**src/rtl/wb_audio_stream.sv**
```systemverilog
// -----------------------------------------------------------------------------
// wb_audio_stream
// Wishbone-controlled audio frame FIFO feeding a codec.
//
// Software fills per-channel staging registers; writing the last channel pushes
// the whole staged frame into a FIFO.  The codec side pops frames with a
// valid/ready handshake.  A level interrupt signals FIFO low-water or a sticky
// error (underrun / overflow).
//
// Ports
//   clk, rst            system clock, synchronous active-high reset
//   wb_adr_i[31:0]      bus address
//   wb_dat_i[31:0]      write data
//   wb_sel_i[3:0]       byte lane enables
//   wb_stb_i, wb_we_i   strobe, write enable
//   wb_dat_o[31:0]      read data, valid with wb_ack_o
//   wb_ack_o            one-cycle acknowledge
//   frame_o             FIFO head frame, channel 0 in the LSBs
//   frame_valid_o       frame_o holds a valid frame
//   frame_ready_i       codec consumes the head frame when high with valid
//   codec_init_done_i   codec configuration complete (status only)
//   irq_o               level interrupt
// -----------------------------------------------------------------------------
module wb_audio_stream #(
    parameter int          NUM_CH     = 2,
    parameter int          SAMPLE_W   = 24,
    parameter int          FIFO_DEPTH = 16,
    parameter logic [31:0] BASE_ADDR  = 32'h9000_0000
) (
    input  logic                       clk,
    input  logic                       rst,
    input  logic [31:0]                wb_adr_i,
    input  logic [31:0]                wb_dat_i,
    input  logic [3:0]                 wb_sel_i,
    input  logic                       wb_stb_i,
    input  logic                       wb_we_i,
    output logic [31:0]                wb_dat_o,
    output logic                       wb_ack_o,
    output logic [NUM_CH*SAMPLE_W-1:0] frame_o,
    output logic                       frame_valid_o,
    input  logic                       frame_ready_i,
    input  logic                       codec_init_done_i,
    output logic                       irq_o
);

    localparam int FRAME_W = NUM_CH * SAMPLE_W;
    localparam int AW      = $clog2(FIFO_DEPTH);
    localparam int CW      = AW + 1;
    localparam logic [CW-1:0] DEPTH_C = CW'(FIFO_DEPTH);

    // Merge the enabled byte lanes of a bus word into a sample; lanes beyond
    // SAMPLE_W fall off when the result is truncated.
    function automatic logic [SAMPLE_W-1:0] merge_bytes(
        input logic [SAMPLE_W-1:0] old_val,
        input logic [31:0]         dat,
        input logic [3:0]          sel
    );
        logic [31:0] w;
        w = 32'd0;
        w[SAMPLE_W-1:0] = old_val;
        for (int b = 0; b < 4; b++) begin
            if (sel[b]) begin
                w[8*b +: 8] = dat[8*b +: 8];
            end else begin
                w[8*b +: 8] = w[8*b +: 8];
            end
        end
        return w[SAMPLE_W-1:0];
    endfunction

    // Registers
    logic                ack_q,      ack_d;
    logic [31:0]         dat_q,      dat_d;
    logic                enable_q,   enable_d;
    logic                irq_en_q,   irq_en_d;
    logic [7:0]          thresh_q,   thresh_d;
    logic                underrun_q, underrun_d;
    logic                overflow_q, overflow_d;
    logic                irq_q,      irq_d;
    logic [CW-1:0]       count_q,    count_d;
    logic [AW-1:0]       wr_ptr_q,   wr_ptr_d;
    logic [AW-1:0]       rd_ptr_q,   rd_ptr_d;
    logic                valid_q,    valid_d;
    logic [FRAME_W-1:0]  frame_q,    frame_d;
    logic [SAMPLE_W-1:0] stage_q [NUM_CH];
    logic [SAMPLE_W-1:0] stage_d [NUM_CH];
    logic [FRAME_W-1:0]  mem_q   [FIFO_DEPTH];

    // Combinational helpers
    logic [31:0]         off_s;
    logic [31:0]         ch_word_s;
    logic                access_s, wr_s, rd_s;
    logic                sel_status_s, sel_ctrl_s, sel_thresh_s, sel_ch_s;
    logic                flush_s, w1c_und_s, w1c_ovf_s;
    logic [SAMPLE_W-1:0] stage_mrg_s [NUM_CH];
    logic [FRAME_W-1:0]  push_frame_s;
    logic                push_req_s, push_ok_s, pop_s, full_s, empty_s;
    logic                underrun_set_s, overflow_set_s;
    logic [31:0]         cnt_ext_s;
    logic [7:0]          fill_s;
    logic [31:0]         rdata_s;

    // Address decode; an access is accepted only when no ack is outstanding.
    always_comb begin
        off_s        = wb_adr_i - BASE_ADDR;
        ch_word_s    = (off_s - 32'h0000_0010) >> 2;
        access_s     = wb_stb_i && !ack_q;
        wr_s         = access_s && wb_we_i;
        rd_s         = access_s && !wb_we_i;
        sel_status_s = (off_s == 32'h0000_0000);
        sel_ctrl_s   = (off_s == 32'h0000_0004);
        sel_thresh_s = (off_s == 32'h0000_0008);
        sel_ch_s     = (off_s >= 32'h0000_0010) &&
                       (off_s < (32'h0000_0010 + 32'(4 * NUM_CH))) &&
                       (off_s[1:0] == 2'b00);
    end

    // Control register writes, flush strobe and W1C strobes.
    always_comb begin
        enable_d  = enable_q;
        irq_en_d  = irq_en_q;
        thresh_d  = thresh_q;
        flush_s   = wr_s && sel_ctrl_s && wb_sel_i[0] && wb_dat_i[2];
        w1c_und_s = wr_s && sel_status_s && wb_sel_i[0] && wb_dat_i[3];
        w1c_ovf_s = wr_s && sel_status_s && wb_sel_i[0] && wb_dat_i[4];
        if (wr_s && sel_ctrl_s && wb_sel_i[0]) begin
            enable_d = wb_dat_i[0];
            irq_en_d = wb_dat_i[1];
        end else begin
            enable_d = enable_q;
            irq_en_d = irq_en_q;
        end
        if (wr_s && sel_thresh_s && wb_sel_i[0]) begin
            thresh_d = wb_dat_i[7:0];
        end else begin
            thresh_d = thresh_q;
        end
    end

    // Staging registers; the pushed frame includes the bytes written this cycle.
    always_comb begin
        push_frame_s = {FRAME_W{1'b0}};
        for (int k = 0; k < NUM_CH; k++) begin
            if (wr_s && sel_ch_s && (ch_word_s == 32'(k))) begin
                stage_mrg_s[k] = merge_bytes(stage_q[k], wb_dat_i, wb_sel_i);
            end else begin
                stage_mrg_s[k] = stage_q[k];
            end
            push_frame_s[k*SAMPLE_W +: SAMPLE_W] = stage_mrg_s[k];
            if (flush_s) begin
                stage_d[k] = {SAMPLE_W{1'b0}};
            end else begin
                stage_d[k] = stage_mrg_s[k];
            end
        end
        push_req_s = wr_s && sel_ch_s && (ch_word_s == 32'(NUM_CH - 1)) &&
                     (wb_sel_i != 4'b0000);
    end

    // FIFO pointers, occupancy, sticky flags and the registered head frame.
    always_comb begin
        full_s         = (count_q == DEPTH_C);
        empty_s        = (count_q == {CW{1'b0}});
        // A flush discards any pop requested in the same cycle.
        pop_s          = valid_q && frame_ready_i && !flush_s;
        // When full, a push only fits if a pop frees a slot on the same edge.
        push_ok_s      = push_req_s && (!full_s || pop_s);
        overflow_set_s = push_req_s && full_s && !pop_s;
        underrun_set_s = frame_ready_i && enable_q && empty_s;
        wr_ptr_d       = wr_ptr_q;
        rd_ptr_d       = rd_ptr_q;
        count_d        = count_q;
        if (flush_s) begin
            wr_ptr_d = {AW{1'b0}};
            rd_ptr_d = {AW{1'b0}};
            count_d  = {CW{1'b0}};
        end else begin
            if (push_ok_s) begin
                wr_ptr_d = wr_ptr_q + AW'(1);
            end else begin
                wr_ptr_d = wr_ptr_q;
            end
            if (pop_s) begin
                rd_ptr_d = rd_ptr_q + AW'(1);
            end else begin
                rd_ptr_d = rd_ptr_q;
            end
            case ({push_ok_s, pop_s})
                2'b10:   count_d = count_q + CW'(1);
                2'b01:   count_d = count_q - CW'(1);
                default: count_d = count_q;
            endcase
        end
        // A set event wins over a same-cycle W1C.
        underrun_d = (underrun_q && !w1c_und_s) || underrun_set_s;
        overflow_d = (overflow_q && !w1c_ovf_s) || overflow_set_s;
        valid_d    = enable_d && (count_d != {CW{1'b0}});
        // Head frame as it will be after this edge; a push into an empty FIFO
        // lands in the slot that becomes the head, so bypass the memory.
        if (count_d == {CW{1'b0}}) begin
            frame_d = {FRAME_W{1'b0}};
        end else if (push_ok_s && (wr_ptr_q == rd_ptr_d)) begin
            frame_d = push_frame_s;
        end else begin
            frame_d = mem_q[rd_ptr_d];
        end
        irq_d = (irq_en_q && enable_q && ({24'd0, thresh_q} >= 32'(count_q))) ||
                (irq_en_q && (underrun_q || overflow_q));
    end

    // Read data mux and acknowledge.
    always_comb begin
        cnt_ext_s = 32'(count_q);
        // Fill field is 8 bits wide; a 256-deep FIFO that is full reads 255.
        fill_s    = (cnt_ext_s > 32'd255) ? 8'hFF : cnt_ext_s[7:0];
        rdata_s   = 32'd0;
        if (sel_status_s) begin
            rdata_s = {8'd0, fill_s, 11'd0, overflow_q, underrun_q, empty_s,
                       codec_init_done_i, full_s};
        end else if (sel_ctrl_s) begin
            rdata_s = {30'd0, irq_en_q, enable_q};
        end else if (sel_thresh_s) begin
            rdata_s = {24'd0, thresh_q};
        end else if (sel_ch_s) begin
            for (int k = 0; k < NUM_CH; k++) begin
                if (ch_word_s == 32'(k)) begin
                    rdata_s[SAMPLE_W-1:0] = stage_q[k];
                end else begin
                    rdata_s = rdata_s;
                end
            end
        end else begin
            rdata_s = 32'd0;
        end
        ack_d = access_s;
        dat_d = rd_s ? rdata_s : 32'd0;
    end

    // State registers with synchronous reset.
    always_ff @(posedge clk) begin
        if (rst) begin
            ack_q      <= 1'b0;
            dat_q      <= 32'd0;
            enable_q   <= 1'b0;
            irq_en_q   <= 1'b0;
            thresh_q   <= 8'd0;
            underrun_q <= 1'b0;
            overflow_q <= 1'b0;
            irq_q      <= 1'b0;
            count_q    <= {CW{1'b0}};
            wr_ptr_q   <= {AW{1'b0}};
            rd_ptr_q   <= {AW{1'b0}};
            valid_q    <= 1'b0;
            frame_q    <= {FRAME_W{1'b0}};
            for (int k = 0; k < NUM_CH; k++) begin
                stage_q[k] <= {SAMPLE_W{1'b0}};
            end
        end else begin
            ack_q      <= ack_d;
            dat_q      <= dat_d;
            enable_q   <= enable_d;
            irq_en_q   <= irq_en_d;
            thresh_q   <= thresh_d;
            underrun_q <= underrun_d;
            overflow_q <= overflow_d;
            irq_q      <= irq_d;
            count_q    <= count_d;
            wr_ptr_q   <= wr_ptr_d;
            rd_ptr_q   <= rd_ptr_d;
            valid_q    <= valid_d;
            frame_q    <= frame_d;
            for (int k = 0; k < NUM_CH; k++) begin
                stage_q[k] <= stage_d[k];
            end
        end
    end

    // Frame storage; contents need no reset because the pointers gate them.
    always_ff @(posedge clk) begin
        if (!rst && push_ok_s) begin
            mem_q[wr_ptr_q] <= push_frame_s;
        end
    end

    assign wb_ack_o      = ack_q;
    assign wb_dat_o      = dat_q;
    assign frame_o       = frame_q;
    assign frame_valid_o = valid_q;
    assign irq_o         = irq_q;

endmodule

```
**config.mk**
```make
export PLATFORM = asap7
export DESIGN_NAME = wb_audio_stream
export DESIGN_NICKNAME = d
export VERILOG_FILES = /design/src/rtl/wb_audio_stream.sv
export SDC_FILE = /design/constraint.sdc
export NUM_CORES = 1
export LEC_CHECK = 0
export ABC_AREA = 1
export BUFFER_PORTS_ARGS = -buffer_cell BUFx2_ASAP7_75t_R
export CAP_MARGIN = 20
export CORE_MARGIN = 1
export CORE_UTILIZATION = 56
export CORNER = BC
export CTS_BUF_LIST = BUFx8_ASAP7_75t_R
export CTS_CLUSTER_SIZE = 12
export DETAILED_ROUTE_END_ITERATION = 10
export PLACE_DENSITY_LB_ADDON = 0.15
export SYNTH_ARGS = -nofsm -noshare
export SYNTH_HDL_FRONTEND = slang
export SYNTH_SLANG_ARGS = --single-unit
```
**constraint.sdc**
```tcl
# times in ps, capacitances in fF
create_clock -name clk -period 750 [get_ports clk]
set_clock_uncertainty 5 [all_clocks]
set_input_delay 75 -clock clk [delete_from_list [all_inputs] [get_ports clk]]
set_output_delay 75 -clock clk [all_outputs]
set_load 2 [all_outputs]
```
Yosys cells after proc, flatten, opt, wreduce, memory -nomap -nowiden --
Memory sizes are Yosys's and may differ from the RTL's. A register that Yosys moved wholly into a read port is not among the register bits. Index checks and enable logic that the tools add are counted.
Cells by class: $add $sub $neg 6, order comparisons 3, equal/unequal tests 6, muxes and demuxes 28, bitwise logic cells 4, reduce and logical (&&, ||, !) cells 58
Operator list (count):
- two-way mux 24 bit | 8
- two-way mux 21 bit | 4
- logical NOT 32 bit | 2
- two-way mux 8 bit | 6
- == test 32 x 3 -> 1 bit (second input constant) | 1
- == test 32 x 4 -> 1 bit (second input constant) | 1
- >= comparator 32 x 5 -> 1 bit (second input constant) | 1
- logical AND 1 bit | 32
- < comparator 32 x 5 -> 1 bit (second input constant) | 1
- subtractor 32 bit (second input constant) | 1
- subtractor 32 x 5 -> 32 bit (second input constant) | 1
- == test 30 x 1 -> 1 bit (second input constant) | 1
- logical NOT 5 bit | 2
- case mux 5 bit (2 select lines) | 1
- adder 4 x 1 -> 4 bit (second input constant) | 2
- >= comparator 8 x 5 -> 1 bit | 1
- logical NOT 1 bit | 8
- two-way mux 4 bit | 2
- two-way mux 1 bit | 6
- OR reduction 2 bit | 3
- OR reduction 6 bit | 1
- adder 5 x 1 -> 5 bit (second input constant) | 1
- == test 5 bit (second input constant) | 1
- logical OR 1 bit | 5
- 11 further kinds | 13
Storage, ports and cells: flip-flop bits (word level) 60, RAM bits 816, bits of input ports 74, output and inout port bits 83, logic and storage cells 122, memories kept 2
Memories:
- mem_q | depth 16, bits a word 48, rd ports 1, clocked after Yosys merged registers in 1, write ports 1, line 87 | logic [FRAME_W-1:0] mem_q [FIFO_DEPTH];
- stage_q | depth 2, bits a word 24, rd ports 2, clocked after Yosys merged registers in 0, write ports 2, line 85 | logic [SAMPLE_W-1:0] stage_q [NUM_CH];

Depth between registers and ports, before layout --
Gate-level depths: netlist of run 1.
depth after elaboration 15, depth in mapped cells 24, mapped depth without buffers 22

Worst setup path before layout of run 1 --
Ideal clock, no wire load.
kind input to register, start point input port wb_adr_i[15], end point register frame_q[22], in the netlist frame_o[22] (read register of mem_q), setup time 15.3 ps, data arrival time 455.4 ps, setup slack 274.3 ps, cell stages on the path 24, cell sequence NOR2x1 -> NAND2x2 -> NOR2x1 -> NAND2x2 -> NOR2x1 -> XOR2x2 -> NOR2x1 -> NAND3x1 -> NOR2x2 -> NAND3x2 -> OAI21x1 -> FAx1 -> INVx1 -> FAx1 -> INVx1 -> XOR2x2 -> NAND2x1 -> AOI21x1 -> NAND2x1 -> NAND2x1 -> OAI21x1 -> BUFx6f -> BUFx12f -> NOR2x2
On the way: longest elaborated chain between the ends 14
RTL lines:
- from (decl) | line 32 | input logic [31:0] wb_adr_i,
- subtractor 32 bit (*) | line 105 | off_s = wb_adr_i - BASE_ADDR;
- branches (longest 13 deep; another with subtractor 32 x 5 -> 32 bit)
- to (decl) | line 84 | logic [FRAME_W-1:0] frame_q, frame_d;
Every way passes the cells marked *. A chain may end at the register's enable or synchronous reset.

Final worst setup path of run 1 --
start point input port wb_adr_i[8], end point register frame_q[21], in the netlist frame_o[21] (read register of mem_q)
The elaborated chain is that of the path after synthesis.

==> impl_metrics.env, run 1 <==
export IMPL_drtIter0Drc=803
export IMPL_timing_hold_ws_ps=14.1
export IMPL_ctsLongestPathBuffers=3
export IMPL_cp_arrival_ps=581
export IMPL_globalRouteTotalUtil_pct=12.9
export IMPL_final_layout_size_suffix_gt1_share_pct=14.6
export IMPL_syn_avg_cell_area_um2=0.125
export IMPL_dieHeight_um=36.1
export IMPL_clk_transition_reported_paths_ps=13
export IMPL_async_reset_ff_share_pct=0
export IMPL_detail_route_first_pass_iterations=4
export IMPL_floorplan_io_pins=157
export IMPL_clkPwrFrac_pct=44.4
export IMPL_die_area_mm2=0.00131
export IMPL_areaGrowthSynthToFinish_pct=3.29
export IMPL_result_of_the_run="completed"
export IMPL_initial_core_utilization_pct=56.3
export IMPL_overflow=0
export IMPL_diodes_inserted=0
export IMPL_multi_input_area_um2=334
export IMPL_max_slew_worst_pin_slew_ps=304
export IMPL_portBuffers=140
export IMPL_post_route_period_util_pct=70.6
export IMPL_rsz0062_at_grt="false"
export IMPL_worst_setup_path_type="input pin to flop"
export IMPL_synth_main_ff_cell="DFFHQNx1_ASAP7_75t_R"
export IMPL_hold_path_class="input pin to flop"
export IMPL_detail_route_drc_violations=0
export IMPL_syn_area_um2=653
export IMPL_final_hold_violation_count=0
export IMPL_first_global_vias=38100
export IMPL_floorplan_die_width_um=36.1
export IMPL_gpl_final_weighted_congestion=0.574
export IMPL_dr_total_vias=42900
export IMPL_timing_critical_path_required_ps=802
export IMPL_layout_min_cycle_time_ps=529
export IMPL_p_comb_share_pct=1.1
export IMPL_post_cts_setup_buffer_count=0
export IMPL_cts_tree="done"
export IMPL_static_leakage_power_nw=459
export IMPL_ctsRootBufferMaster="BUFx8_ASAP7_75t_R"
export IMPL_synth_warnings=1
export IMPL_p_sw_mw=0.685
export IMPL_synth_cell_type_count=43
export IMPL_grt_first_pass_wirelength_um=21400
export IMPL_finalMaxSlewViolations=0
export IMPL_post_cts_hold_buffer_count=2
export IMPL_layout_filler_cells=6234
export IMPL_synth_largest_area_cell="DFFHQNx1_ASAP7_75t_R"
export IMPL_power_ir_vdd_worst_mv=2.13
export IMPL_setup_tns_ps=0
export IMPL_wl_per_cell_um=2.57
export IMPL_post_drt_via_cell_ratio=7.76
export IMPL_placementRows=126
export IMPL_area_share_of_the_largest_cell_type_after_synthesis_pct=40.9
export IMPL_relSlewSlack_pct=4.85
export IMPL_cts_resized_gates=0
export IMPL_tritoncts_num_sinks=916
export IMPL_core_region_area_mm2=0.00116
export IMPL_p_int_mw=2.68
export IMPL_fin_nets=5211
export IMPL_maximum_clock_rate_mhz=1890
export IMPL_power_sequential_fraction_pct=54.6
export IMPL_max_cap_violations=0
export IMPL_fin_ws_ps=221
export IMPL_power_switching_share_pct=20.3
export IMPL_synth_sequential_area_ratio_pct=40.9
export IMPL_clock_latency_ps=76
export IMPL_numCtsBuffers=103
export IMPL_ys_top_cells_by_area="DFFHQNx1_ASAP7_75t_R, AO21x1_ASAP7_75t_R, NOR2x1_ASAP7_75t_R, AOI21x1_ASAP7_75t_R, NAND2x1_ASAP7_75t_R"
export IMPL_htree_levels=3
export IMPL_crit_fanout=26
export IMPL_startpoint_type="input pin"
export IMPL_setup_viol=0
export IMPL_remaining_antenna_violation_count=0
export IMPL_postSynthCellCount=5238
export IMPL_pwr_density_cell_mw_per_mm2=5000
export IMPL_grt_max_degree=224
export IMPL_hpwl_um=8370
export IMPL_cp_end_kind="flop"
export IMPL_place_worst_setup_slack_ps=154
export IMPL_regArea_um2=267
export IMPL_wl_um=14200
export IMPL_yosys_register_bits=916
-- Yosys cell counts, types with 2 or more instances --
master                count
AO21x1_ASAP7_75t_R      929
BUFx12f_ASAP7_75t_R       2
AND3x1_ASAP7_75t_R       52
AOI21x1_ASAP7_75t_R     568
AO22x1_ASAP7_75t_R        8
NOR3x1_ASAP7_75t_R        7
AOI221x1_ASAP7_75t_R      2
FAx1_ASAP7_75t_R          2
OA21x2_ASAP7_75t_R      119
AOI22x1_ASAP7_75t_R       2
AO221x1_ASAP7_75t_R       4
INVx1_ASAP7_75t_R       452
AND4x1_ASAP7_75t_R        3
OAI22x1_ASAP7_75t_R       3
OAI21x1_ASAP7_75t_R     206
BUFx4f_ASAP7_75t_R        4
BUFx6f_ASAP7_75t_R        4
NOR2x2_ASAP7_75t_R       30
NAND3x1_ASAP7_75t_R      14
AND2x4_ASAP7_75t_R        2
BUFx5_ASAP7_75t_R         2
AND5x1_ASAP7_75t_R        2
OA211x2_ASAP7_75t_R      10
BUFx4_ASAP7_75t_R         3
DFFHQNx1_ASAP7_75t_R    916
XOR2x2_ASAP7_75t_R       10
OR4x1_ASAP7_75t_R         5
BUFx3_ASAP7_75t_R        49
NAND2x1_ASAP7_75t_R     346
AND2x2_ASAP7_75t_R      196
NAND2x2_ASAP7_75t_R       6
BUFx2_ASAP7_75t_R       358
XNOR2x2_ASAP7_75t_R       3
AND3x2_ASAP7_75t_R        2
NOR2x1_ASAP7_75t_R      875
INVx2_ASAP7_75t_R         7
AO32x1_ASAP7_75t_R       29
-- power by group through the flow --
stage	Clock, mW	Combinational (mW)	Sequential [mW]
global route	1.56	0.0370	1.84
detailed placement	0	0.0352	1.90
floorplan	0	0.0229	1.90
finish	1.49	0.0354	1.84
CTS	1.50	0.0355	1.84
global placement	0	0.0351	1.90
-- cell families after synthesis --
group	share of synthesized area, %
flops	40.9
fa+ha+maj	0.0625
xor+xnor	0.346
simple gates	21.4
other cells	0.00670
buf+inv	8.07
compound gates	29.3
-- critical path, stage by stage --
cell,delay (ps)
BUFx2_ASAP7_75t_R,12
NOR2x2_ASAP7_75t_R,11
NAND2x1_ASAP7_75t_R,19
NOR2x2_ASAP7_75t_R,22
NAND2x2_ASAP7_75t_R,25
NOR2x2_ASAP7_75t_R,15
NAND2x1_ASAP7_75t_R,12
AOI21x1_ASAP7_75t_R,10
NAND3x1_ASAP7_75t_R,19
NOR2x2_ASAP7_75t_R,33
NAND3x2_ASAP7_75t_R,29
OAI21x1_ASAP7_75t_R,26
FAx1_ASAP7_75t_R,28
INVx1_ASAP7_75t_R,17
FAx1_ASAP7_75t_R,19
INVx1_ASAP7_75t_R,10
XOR2x2_ASAP7_75t_R,28
NAND2x1_ASAP7_75t_R,8
AOI21x1_ASAP7_75t_R,11
NAND2x1_ASAP7_75t_R,12
NAND2x1_ASAP7_75t_R,13
OAI21x1_ASAP7_75t_R,33
BUFx6f_ASAP7_75t_R,35
NOR2x1_ASAP7_75t_R,16
-- cells in the final DEF (no fill, tap or decap), types with 39 or more instances in the layout --
cell | synthesis | final
AND2x2_ASAP7_75t_R | 196 | 196
AND3x1_ASAP7_75t_R | 52 | 50
AO21x1_ASAP7_75t_R | 929 | 929
AOI21x1_ASAP7_75t_R | 568 | 568
BUFx2_ASAP7_75t_R | 358 | 142
BUFx3_ASAP7_75t_R | 49 | 39
BUFx8_ASAP7_75t_R | 0 | 137
DFFHQNx1_ASAP7_75t_R | 916 | 916
INVx1_ASAP7_75t_R | 452 | 469
NAND2x1_ASAP7_75t_R | 346 | 342
NOR2x1_ASAP7_75t_R | 875 | 874
OA21x2_ASAP7_75t_R | 119 | 119
OAI21x1_ASAP7_75t_R | 206 | 206
-- area by class of cell --
type,count,share of cell area (%)
clock buffer,137,3.55
clock inverter,38,0.272
inverter,459,3.04
multi-input combinational,3440,49.5
sequential,916,39.6
tap,316,1.37
tie,8,0.0519
timing repair buffer,207,2.65
-- through the flow --
stage	cell area, um2	util, %	std cells	power [mW]
2_1_floorplan	653	-	5245	1.92
3_3_place_gp	648	55.9	5344	1.94
3_5_place_dp	648	55.9	5344	1.94
4_1_cts	674	58.2	5521	3.37
5_1_grt	674	58.2	5521	3.44
6_report	674	58.2	5521	3.37
-- worst paths after layout --
kind	startpoint	end	slack, ps	cells past startpoint
hold reg to reg	overflow_q	wb_dat_o[4]	36	1
setup reg to reg	wb_ack_o	frame_o[23]	274	12
hold / removal	wb_dat_i[5]	thresh_q[5]	14	2
setup / recovery	wb_adr_i[8]	frame_o[21]	221	24
-- registers in the layout, summed over array words and instances (netlist names) --
signal         flops
underrun_q         1
frame_valid_o      1
thresh_q           8
stage_q           48
overflow_q         1
frame_o           48
enable_q           1
irq_o              1
count_q            5
irq_en_q           1
wb_ack_o           1
wb_dat_o          24
mem_q            768
rd_ptr_q           4
wr_ptr_q           4
-- layer usage --
layer / track usage (%) / vias to the layer above / wire (um)
M7: 0 / - / 0
M6: 0 / 0 / 0
M5: 2.01 / 0 / 263
M4: 2.37 / 246 / 1300
M3: 26.4 / 2124 / 6900
M2: 31.8 / 23700 / 5730
M1: - / 16800 / -
Power figures use the tool's default switching activity.
==> inputs of run 2 (changes only) <==
Clock period 750 ps to 440 ps, I/O delays scaled along.
==> impl_metrics.env, run 2 (synthesis gave the netlist of run 1 again) <==
export IMPL_mostFrequentLayoutCell="AO21x1_ASAP7_75t_R"
export IMPL_htree_levels=3
export IMPL_grt_max_degree=77
export IMPL_p_int_mw=4.57
export IMPL_setup_viol=0
export IMPL_largest_register="mem_q"
export IMPL_finalMaxSlewViolations=0
export IMPL_post_route_period_util_pct=86.3
export IMPL_timing_critical_path_required_ps=495
export IMPL_die_area_mm2=0.00131
export IMPL_core_region_area_mm2=0.00116
export IMPL_overflow=0
export IMPL_tritoncts_num_sinks=916
export IMPL_floorplan_die_width_um=36.1
export IMPL_max_slew_worst_pin_slew_ps=195
export IMPL_fin_nets=5466
export IMPL_crit_fanout=11
export IMPL_placementRows=126
export IMPL_grt_first_pass_wirelength_um=22600
export IMPL_rsz0062_at_grt="false"
export IMPL_final_core_utilization_pct=60.5
export IMPL_cts_tree="done"
export IMPL_clk_transition_reported_paths_ps=12
export IMPL_power_switching_share_pct=20.8
export IMPL_clock_latency_ps=77
export IMPL_max_cap_violations=0
export IMPL_commonest_non_fill_non_tap_cells_in_the_layout="AO21x1_ASAP7_75t_R, DFFHQNx1_ASAP7_75t_R, NOR2x1_ASAP7_75t_R, AOI21x1_ASAP7_75t_R, INVx1_ASAP7_75t_R"
export IMPL_static_leakage_power_nw=496
export IMPL_ctsLongestPathBuffers=3
export IMPL_final_hold_violation_count=0
export IMPL_ctsRootBufferMaster="BUFx8_ASAP7_75t_R"
export IMPL_dieHeight_um=36.1
export IMPL_diodes_inserted=0
export IMPL_initial_core_utilization_pct=56.3
export IMPL_hold_path_class="input pin to flop"
export IMPL_wl_um=15000
export IMPL_post_place_cells=5566
export IMPL_cp_end_kind="flop"
export IMPL_pwr_density_cell_mw_per_mm2=8220
export IMPL_p_comb_share_pct=1.3
export IMPL_worst_setup_path_type="input pin to flop"
export IMPL_first_global_vias=39800
export IMPL_numCtsBuffers=104
export IMPL_cts_resized_gates=0
export IMPL_hpwl_um=9930
export IMPL_relSlewSlack_pct=39.2
export IMPL_remaining_antenna_violation_count=0
export IMPL_floorplan_io_pins=157
export IMPL_cp_arrival_ps=435
export IMPL_finish_cell_count_without_fillers=5790
export IMPL_globalRouteTotalUtil_pct=13.6
export IMPL_startpoint_type="input pin"
export IMPL_post_drt_via_cell_ratio=7.68
export IMPL_portBuffers=140
export IMPL_timing_hold_ws_ps=9.11
export IMPL_post_cts_setup_buffer_count=0
export IMPL_drtIter0Drc=867
export IMPL_post_cts_hold_buffer_count=34
export IMPL_detail_route_drc_violations=0
export IMPL_layout_min_cycle_time_ps=380
export IMPL_dr_total_vias=44500
export IMPL_power_ir_vdd_worst_mv=3.42
export IMPL_wl_per_cell_um=2.59
export IMPL_largest_register_ffs=768
export IMPL_maximum_clock_rate_mhz=2630
export IMPL_clkPwrFrac_pct=44.3
export IMPL_areaGrowthSynthToFinish_pct=7.46
export IMPL_final_layout_size_suffix_gt1_share_pct=18.7
export IMPL_power_sequential_fraction_pct=54.4
export IMPL_gpl_final_weighted_congestion=0.590
export IMPL_result_of_the_run="completed"
export IMPL_p_sw_mw=1.20
export IMPL_detail_route_first_pass_iterations=4
## run 2: cell count changes in the layout (fill, tap and decap cells not counted), moves of 3 or more
cell	delta
BUFx3_ASAP7_75t_R	+154
BUFx6f_ASAP7_75t_R	+65
BUFx2_ASAP7_75t_R	+32
INVx1_ASAP7_75t_R	+8
INVx3_ASAP7_75t_R	+8
BUFx24_ASAP7_75t_R	+3
BUFx8_ASAP7_75t_R	-3
## run 2: power by group through the flow
stage | combinational [mW] | clock, mW | sequential (mW)
floorplan | 0.0390 | 0 | 3.24
global placement | 0.0699 | 0 | 3.24
detailed placement | 0.0699 | 0 | 3.24
CTS | 0.0763 | 2.56 | 3.14
global route | 0.0795 | 2.66 | 3.13
finish | 0.0763 | 2.55 | 3.13
## run 2: worst max-delay path, stage by stage
cell and delay [ps]:
BUFx2_ASAP7_75t_R 12, NOR2x2_ASAP7_75t_R 10, NAND2x2_ASAP7_75t_R 16, NOR2x2_ASAP7_75t_R 15, NAND2x2_ASAP7_75t_R 16, NOR2x1_ASAP7_75t_R 13, XOR2x2_ASAP7_75t_R 26, NOR2x1_ASAP7_75t_R 9
NAND3x1_ASAP7_75t_R 14, NOR2x2_ASAP7_75t_R 15, NAND3x2_ASAP7_75t_R 12, OAI21x1_ASAP7_75t_R 13, FAx1_ASAP7_75t_R 22, INVx1_ASAP7_75t_R 17, FAx1_ASAP7_75t_R 19, INVx1_ASAP7_75t_R 11
XOR2x2_ASAP7_75t_R 29, NAND2x1_ASAP7_75t_R 8, AOI21x1_ASAP7_75t_R 10, NAND2x1_ASAP7_75t_R 11, NAND2x1_ASAP7_75t_R 12, OAI21x1_ASAP7_75t_R 12, BUFx3_ASAP7_75t_R 21, BUFx3_ASAP7_75t_R 25
NOR2x1_ASAP7_75t_R 11
## run 2: through the flow
stage          total power [mW]  setup TNS (ps)  instance area (um2)  setup WS (ps)
2_1_floorplan              3.28               0                  653          0.157
3_3_place_gp               3.31            -164                  673          -8.86
3_5_place_dp               3.31            -261                  673          -12.0
4_1_cts                    5.77               0                  702           69.2
5_1_grt                    5.87               0                  702           47.6
6_report                   5.77               0                  702           60.2
## run 2: final timing paths
check                            startpoint     endpoint  slack [ps]  depth (start not counted)
worst max-delay path            wb_adr_i[6]  frame_o[17]          60                         25
worst min-delay path            wb_dat_i[7]  thresh_q[7]           9                          4
worst max register to register     wb_ack_o  frame_o[17]          67                         19
worst min register to register   overflow_q  wb_dat_o[4]          35                          1
## run 2: layer usage
metal,track usage [%],up-vias,wire length (um)
M7,0,-,0
M6,0,0,3
M5,2.06,4,272
M4,3.13,253,1560
M3,27.7,2421,7180
M2,33.5,24500,6000
M1,-,17300,-
## run 2: layout make-up
cell class | instances | area, um2
flip-flops and latches | 916 | 267
repair buffers | 461 | 44.4
inverters | 459 | 20.6
clock buffers | 134 | 23.4
well taps | 316 | 9.21
tie cells | 8 | 0.350
clock inverters | 56 | 2.80
multi-input cells | 3440 | 334
fillers | 6190 | 458
==> inputs of run 3 (changes only) <==
Settings changed: RECOVER_POWER set to 100.
==> impl_metrics.env, run 3 (synthesis gave the netlist of run 1 again) <==
export IMPL_result_of_the_run="completed"
export IMPL_post_route_period_util_pct=93.0
export IMPL_initial_core_utilization_pct=56.3
export IMPL_setup_viol=0
export IMPL_maximum_clock_rate_mhz=2440
export IMPL_clk_transition_reported_paths_ps=12
export IMPL_final_hold_violation_count=0
export IMPL_crit_reg2reg_launch="wb_ack_o"
export IMPL_detailroute_wirelength_m4_um=1570
export IMPL_detail_route_drc_violations=0
export IMPL_post_cts_hold_buffer_count=34
export IMPL_power_ir_vdd_worst_mv=3.36
export IMPL_hp_start="wb_dat_i[7]"
export IMPL_mostFrequentLayoutCell="AO21x1_ASAP7_75t_R"
export IMPL_commonest_non_fill_non_tap_cells_in_the_layout="AO21x1_ASAP7_75t_R, DFFHQNx1_ASAP7_75t_R, NOR2x1_ASAP7_75t_R, AOI21x1_ASAP7_75t_R, INVx1_ASAP7_75t_R"
export IMPL_largest_register_ffs=768
export IMPL_core_region_area_mm2=0.00116
export IMPL_floorplan_die_width_um=36.1
export IMPL_cpMaxStageDelayCell="INVx1_ASAP7_75t_R"
export IMPL_numCtsBuffers=104
export IMPL_static_leakage_power_nw=486
export IMPL_worst_r2r_endpoint="mem_q[6][19]"
export IMPL_diodes_inserted=0
export IMPL_tritoncts_num_sinks=916
export IMPL_reg2reg_setup_slack_ps=34
export IMPL_min_delay_worst_endpoint="thresh_q[7]"
export IMPL_finalMaxSlewViolations=0
export IMPL_startpoint_type="input pin"
export IMPL_drtIter0Drc=862
export IMPL_post_drt_via_cell_ratio=7.67
export IMPL_gpl_final_weighted_congestion=0.590
export IMPL_final_layout_size_suffix_gt1_share_pct=18.0
export IMPL_cp_arrival_ps=469
export IMPL_finish_cell_count_without_fillers=5790
export IMPL_remaining_antenna_violation_count=0
export IMPL_finish_instance_area_um2=696
export IMPL_top_signal_layer_used="M5"
export IMPL_wl_per_cell_um=2.59
export IMPL_timing_critical_path_required_ps=499
export IMPL_fin_nets=5466
export IMPL_hpwl_um=9930
export IMPL_timing_critical_path_buf_inv=4
export IMPL_grt_max_degree=77
export IMPL_cell_chain_critical_path="BUFx2, NOR2x2, NAND2x1, NOR2x2, NAND2x1, NOR2x1, XOR2x2, NOR2x1, NAND3x1, NOR2x2, NAND3x2, BUFx2, NOR3x1, AND3x1, NAND2x1, INVx1, BUFx6f, NOR2x1, AO21x1"
export IMPL_detailed_place_area_um2=673
export IMPL_clock_latency_ps=76
export IMPL_cts_resized_gates=0
export IMPL_cp_end_kind="flop"
export IMPL_rsz0062_at_grt="false"
export IMPL_cts_tree="done"
export IMPL_placementRows=126
export IMPL_largest_register="mem_q"
export IMPL_max_slew_worst_pin_slew_ps=173
export IMPL_worst_setup_path_type="input pin to flop"
export IMPL_htree_levels=3
export IMPL_pwr_density_cell_mw_per_mm2=8280
export IMPL_fin_ws_ps=30.8
export IMPL_grt_first_pass_wirelength_um=22600
export IMPL_hold_path_class="input pin to flop"
export IMPL_die_area_mm2=0.00131
export IMPL_layout_min_cycle_time_ps=409
export IMPL_max_cap_violations=0
export IMPL_floorplan_io_pins=157
export IMPL_dr_total_vias=44400
export IMPL_cp_delay_by_family_top="simple AND/OR/NAND/NOR gates"
export IMPL_globalRouteTotalUtil_pct=13.6
export IMPL_post_cts_setup_buffer_count=0
export IMPL_timing_hold_worst_path_depth=4
export IMPL_detail_route_first_pass_iterations=4
export IMPL_timing_reg2reg_worst_path_depth=13
export IMPL_crit_path_largest_cell_delay_ps=69
export IMPL_ctsLongestPathBuffers=3
export IMPL_routed_wl_m3_um=7180
export IMPL_dieHeight_um=36.1
export IMPL_layout_filler_cells=6268
export IMPL_areaGrowthSynthToFinish_pct=6.65
export IMPL_wl_um=15000
export IMPL_setup_tns_ps=0
export IMPL_relSlewSlack_pct=45.8
export IMPL_crit_fanout=23
export IMPL_overflow=0
export IMPL_place_worst_setup_slack_ps=-12.0
export IMPL_portBuffers=140
export IMPL_route_layer_m2_wl_um=5990
export IMPL_ctsRootBufferMaster="BUFx8_ASAP7_75t_R"
export IMPL_first_global_vias=39800
export IMPL_post_place_cells=5566
[run 3: cell type report]
class	count	area [um2]	area share [%]
repair buffers	461	40.9	5.88
flip-flops and latches	916	267	38.4
clock buffers	134	23.4	3.37
inverters	459	20.3	2.91
well taps	316	9.21	1.32
multi-input cells	3440	332	47.7
clock inverters	56	2.80	0.402
tie cells	8	0.350	0.0502
[run 3: per-layer routing]
| metal | vias to the layer above | track usage, % |
|---|---|---|
| M1 | 17300 | - |
| M2 | 24500 | 33.5 |
| M3 | 2421 | 27.7 |
| M4 | 257 | 3.13 |
| M5 | 0 | 2.06 |
| M6 | 0 | 0 |
| M7 | - | 0 |
[run 3: worst min-delay path: cells and delay by family]
| kind | cells | cell delay [ps] |
|---|---|---|
| compound gates | 1 | 21 |
| buf+inv | 3 | 36 |
[run 3: worst max-delay path by stage]
| stage | endpoint | cells after the start | from |
|---|---|---|---|
| 2_1_floorplan | frame_o[22] | 24 | wb_adr_i[6] |
| 3_3_place_gp | frame_o[20] | 25 | wb_adr_i[6] |
| 3_5_place_dp | frame_o[17] | 25 | wb_adr_i[6] |
| 4_1_cts | frame_o[17] | 19 | wb_ack_o |
| 5_1_grt | mem_q[7][25] | 14 | wb_ack_o |
| 6_report | mem_q[6][35] | 19 | wb_adr_i[6] |
[run 3: stage by stage]
| step | utilization [%] | power [mW] | hold slack (ps) |
|---|---|---|---|
| 2_1_floorplan | - | 3.28 | 33.2 |
| 3_3_place_gp | 58.1 | 3.31 | 37.0 |
| 3_5_place_dp | 58.1 | 3.31 | 36.9 |
| 4_1_cts | 60.5 | 5.77 | 0.471 |
| 5_1_grt | 60.1 | 5.87 | 2.56 |
| 6_report | 60.1 | 5.76 | 8.93 |
[run 3: power breakdown]
part | internal [mW] | switching [mW]
clock | 1.40 | 1.15
sequential | 3.13 | 0.000165
combinational | 0.0346 | 0.0407
total | 4.57 | 1.20
